### config.mk
export PLATFORM = ihp-sg13g2
export DESIGN_NAME = instr_fetch_unit
export DESIGN_NICKNAME = d
export VERILOG_FILES = /design/src/rtl/cpu_fetch_pkg.sv /design/src/rtl/instr_fetch_unit.sv
export SDC_FILE = /design/constraint.sdc
export NUM_CORES = 1
export LEC_CHECK = 0
export CORE_UTILIZATION = 38
export CTS_BUF_LIST = sg13g2_buf_2 sg13g2_buf_4 sg13g2_buf_8
export DETAILED_ROUTE_END_ITERATION = 6
export DONT_BUFFER_PORTS = 1
export HOLD_SLACK_MARGIN = 0.06
export SYNTH_ARGS = -nofsm -noshare
export SYNTH_HDL_FRONTEND = slang
export SYNTH_SLANG_ARGS = --single-unit
export TNS_END_PERCENT = 10
### constraint.sdc
create_clock -name CLK -period 1.99 [get_ports CLK]
set_input_delay 0.199 -clock CLK [delete_from_list [all_inputs] [get_ports CLK]]
set_output_delay 0.199 -clock CLK [all_outputs]
set_load 0.03 [all_outputs]
### src/rtl/cpu_fetch_pkg.sv
// Shared fetch definitions: state encoding and datapath widths.
// Imported by the fetch unit, the core and the instruction memory model.
package cpu_fetch_pkg;

    localparam int unsigned INSTR_W = 32;
    localparam int unsigned PC_W    = 32;
    localparam int unsigned PC_INC  = 4;

    typedef enum logic [1:0] {
        ST_IDLE  = 2'd0,
        ST_FETCH = 2'd1,
        ST_HOLD  = 2'd2,
        ST_ERROR = 2'd3
    } fetch_state_e;

endpackage : cpu_fetch_pkg

### src/rtl/instr_fetch_unit.sv
// Instruction fetch unit: owns the PC, reads words from a multi-cycle
// instruction memory over a read/busywait handshake and presents each
// fetched word to the core with a valid flag until it is consumed.
//
// Ports:
//   CLK, RESET          clock, async active-low reset
//   PC                  byte address being fetched / presented
//   INSTRUCTION         fetched word, meaningful while INSTR_VALID
//   INSTR_VALID         INSTRUCTION holds the word at PC
//   STALL               core cannot take the presented word this cycle
//   BRANCH_TAKEN        redirect request, sampled on a consume edge
//   BRANCH_TARGET       redirect byte address
//   MISALIGNED          sticky: taken branch to a non-word-aligned target
//   IMEM_READ           read request to instruction memory
//   IMEM_ADDR           word address (PC[IMEM_AW+1:2])
//   IMEM_READDATA       memory read data
//   IMEM_BUSYWAIT       memory not ready
module instr_fetch_unit
    import cpu_fetch_pkg::*;
#(
    parameter logic [PC_W-1:0] RESET_PC = 32'h0000_0000,
    parameter int unsigned     IMEM_AW  = 8
) (
    input  logic                 CLK,
    input  logic                 RESET,
    output logic [PC_W-1:0]      PC,
    output logic [INSTR_W-1:0]   INSTRUCTION,
    output logic                 INSTR_VALID,
    input  logic                 STALL,
    input  logic                 BRANCH_TAKEN,
    input  logic [PC_W-1:0]      BRANCH_TARGET,
    output logic                 MISALIGNED,
    output logic                 IMEM_READ,
    output logic [IMEM_AW-1:0]   IMEM_ADDR,
    input  logic [INSTR_W-1:0]   IMEM_READDATA,
    input  logic                 IMEM_BUSYWAIT
);

    fetch_state_e        state_q, state_d;
    logic [PC_W-1:0]     pc_q, pc_d;
    logic [INSTR_W-1:0]  instr_q, instr_d;
    logic                misaligned_q, misaligned_d;
    logic                imem_read_q, imem_read_d;
    logic                instr_valid_q, instr_valid_d;

    // State and datapath registers
    always_ff @(posedge CLK or negedge RESET) begin
        if (!RESET) begin
            state_q       <= ST_IDLE;
            pc_q          <= RESET_PC;
            instr_q       <= '0;
            misaligned_q  <= 1'b0;
            imem_read_q   <= 1'b0;
            instr_valid_q <= 1'b0;
        end else begin
            state_q       <= state_d;
            pc_q          <= pc_d;
            instr_q       <= instr_d;
            misaligned_q  <= misaligned_d;
            imem_read_q   <= imem_read_d;
            instr_valid_q <= instr_valid_d;
        end
    end

    // Next-state, PC update and registered handshake outputs
    always_comb begin
        state_d      = state_q;
        pc_d         = pc_q;
        instr_d      = instr_q;
        misaligned_d = misaligned_q;

        unique case (state_q)
            ST_IDLE: state_d = ST_FETCH;
            ST_FETCH: begin
                if (!IMEM_BUSYWAIT) begin
                    instr_d = IMEM_READDATA;
                    state_d = ST_HOLD;
                end
            end
            ST_HOLD: begin
                if (!STALL) begin
                    if (BRANCH_TAKEN) begin
                        pc_d = BRANCH_TARGET;
                        if (BRANCH_TARGET[1:0] != 2'b00) begin
                            misaligned_d = 1'b1;
                            state_d      = ST_ERROR;
                        end else begin
                            state_d = ST_FETCH;
                        end
                    end else begin
                        pc_d    = pc_q + PC_W'(PC_INC);
                        state_d = ST_FETCH;
                    end
                end
            end
            ST_ERROR: state_d = ST_ERROR;
            default:  state_d = ST_ERROR;
        endcase

        // Decoded from the next state so the flops match the state register
        imem_read_d   = (state_d == ST_FETCH);
        instr_valid_d = (state_d == ST_HOLD);
    end

    assign PC          = pc_q;
    assign INSTRUCTION = instr_q;
    assign INSTR_VALID = instr_valid_q;
    assign MISALIGNED  = misaligned_q;
    assign IMEM_READ   = imem_read_q;
    assign IMEM_ADDR   = pc_q[IMEM_AW+1:2];

endmodule : instr_fetch_unit

==> flow_summary.toml <==
[outcome]
status = "finished with violations"
failed_checks = "fanout limit"

[global_routing]
grt_antenna_before_repair = 0
grt_max_degree = 70
track_usage_pct = 7.63
grt_pass1_vias = 3023
grt_pass1_wl_mm = 22.4
grt_overflow_total = 0

[timing]
fanout_violations = 3
setup_viol = 0
finClkSkew_ns = 0.00419
max-slew-margin-rel_pct = 76.7
max_freq_ghz = 0.544
rsz0062_at_grt = "no"
tightest_slew_ns = 0.585
setup_tns_ns = 0
slew_viol_final = 0
final_hold_viol_count = 0
finalCritPeriodShare_pct = 92.4
period_needed_ns = 1.84

[synth]
synth_cell_types = 27
syn_avg_cell_area_um2 = 17.8
synth_nets = 418
syn_area_mm2 = 0.00623
syn_inst = 349
synth_seq_cells = 69
yosysSeqAreaShare_pct = 54.3
synth-main-ff-cell = "dfrbpq_1"
ys_warn_count = 1

[hold_path]
holdPathEnd = "MISALIGNED"
min_path_type = "primary input to flip-flop"
hold_start = "BRANCH_TAKEN"
hold_depth = 2

[run]
maxCapViolCount = 0

[pwr]
p_per_area_mw_per_mm2 = 661
ir_drop_v = 0.0107
leakagePower_nw = 565

[critical_path]
cp_max_fo = 8
cp-start-kind = "flip-flop"
r2r_start = "PC[3]"
crit_type = "flip-flop to flip-flop"
required_ns = 2.20
cp.arrival_ns = 2.05
r2r_cells = 8
endpoint_kind = "flip-flop"
r2r_setup_slack_ns = 0.15
r2r-end = "PC[10]"

[clock_network]
clk_latency_ns = 0.33
cts_root_buf = "buf_4"
cts_buffers = 17
clkTransAtPathRegs_ns = 0.03
clk_path_buf_depth = 2
clock_sinks = 69
cts_tree = "built"
htree_num_levels = 4

[cells_and_area]
antenna_cells = 0
area_growth_pct = 25.7
layout_commonest_cell = "dfrbpq_1"
layout_common_cells = "dfrbpq_1 (69), dlygate4sd3_1 (67), o21ai_1 (45)"
nNetsFinal = 503
drive_above_1_share_pct = 5.87
final_cells = 443

[floorplanning]
tap_cells = 0
die_area_mm2 = 0.0266
die_h_um = 163
initial_core_util_pct = 39.1
die_x_um = 163
coreArea_mm2 = 0.0159
rows = 33
io_pins = 144

[detailed_routing]
avgViaCountPerCell = 6.50
drt_iter0_markers = 125
dr.pass1.iters = 4
via_count = 2881
routed_wl_mm = 14.8
wl_per_cell_um = 33.3
antenna_left = 0
drc_errors = 0

[placed_design]
io_buffer_count = 0
hpwlAfterDp_mm = 10.3
gp_congestion = 0.503
dp_cells = 345
[final cells by class]
| class | count | area (µm²) |
|---|---|---|
| clock inverters | 11 | 59.9 |
| multi-input cells | 226 | 2490 |
| clock buffers | 17 | 392 |
| inverters | 24 | 131 |
| fillers | 890 | 8100 |
| flip-flops and latches | 69 | 3380 |
| repair buffers | 96 | 1380 |
[metrics by stage]
step / util, % / power (mW) / setup slack (ns) / instance area [µm²] / hold slack (ns)
2_1_floorplan: - / 3.83 / 0.570 / 6230 / 0.281
3_3_place_gp: 39.0 / 4.03 / 0.456 / 6210 / 0.288
3_5_place_dp: 39.0 / 4.06 / 0.366 / 6210 / 0.309
4_1_cts: 48.6 / 5.18 / 0.122 / 7740 / -0.0263
5_1_grt: 49.1 / 5.41 / 0.0378 / 7830 / 0.0597
6_report: 49.1 / 5.18 / 0.151 / 7830 / 0.0555
[registers in the layout, indices dropped and copies added, names as in the netlist]
| register | cells |
|---|---|
| PC | 32 |
| state_q | 2 |
| INSTRUCTION | 32 |
| IMEM_READ | 1 |
| MISALIGNED | 1 |
| INSTR_VALID | 1 |
[what timing repair did]
action                     in CTS  in global routing
resized for setup               0                  2
hold endpoints to repair      131                 12
hold buffers                   66                  2
setup endpoints to repair       0                  2
setup buffers                   0                  2
[routing by layer]
metal / routed length [µm] / GRT usage, % / vias up / part of all wire, %
Metal4: 188 / 0.0172 / 0 / 1.3
Metal1: - / - / 1458 / -
Metal5: 0 / 0 / - / 0
Metal2: 8790 / 20.9 / 1370 / 60
Metal3: 5780 / 10.8 / 53 / 39
[kinds of logic (layout without fill, tap and decap cells)]
group	count (synthesis)	in the layout	share of synthesized area, %
and+or+nand+nor	106	106	16.3
buffers and inverters	54	148	5.83
muxes	35	35	10.2
DFF	69	69	54.3
AOI/OAI and AO/OA	85	85	13.4
[worst max-delay path by stage]
stage / start / end / slack, ns / cells past startpoint
floorplan: PC[7] / PC[31] / 0.57 / 6
global placement: PC[14] / PC[31] / 0.46 / 5
detailed placement: PC[14] / PC[23] / 0.37 / 5
CTS: PC[14] / PC[27] / 0.12 / 6
global route: PC[3] / PC[10] / 0.04 / 8
finish: PC[3] / PC[10] / 0.15 / 8
[cells in the mapped netlist (all sizes together), types with 8 or more instances]
cell type	number	area share (%)
dfrbpq	69	54
nand2	13	1.5
o21ai	45	6.6
a21oi	15	2.2
nand3	14	2.0
nor4	8	1.7
mux2	35	10
a22oi	18	3.1
inv	24	2.1
nor2	17	2.0
buf	30	3.7
nor3	14	2.2
nand2b	10	1.5
[critical path, stage by stage (launching register included)]
cell and delay, ns:
dfrbpq_1 0.18, nand3_1 0.18, buf_2 0.17, or3_1 0.19
nor3_1 0.10, a21oi_1 0.05, dlygate4sd3_1 0.38, o21ai_1 0.08
dlygate4sd3_1 0.38
[report_power, final]
part           switching [mW]  internal, mW  total [mW]
clock                   0.397         0.621        1.02
sequential              0.763          2.62        3.39
combinational           0.416         0.354       0.770
Note: power is estimated with default switching activity, not from simulation.
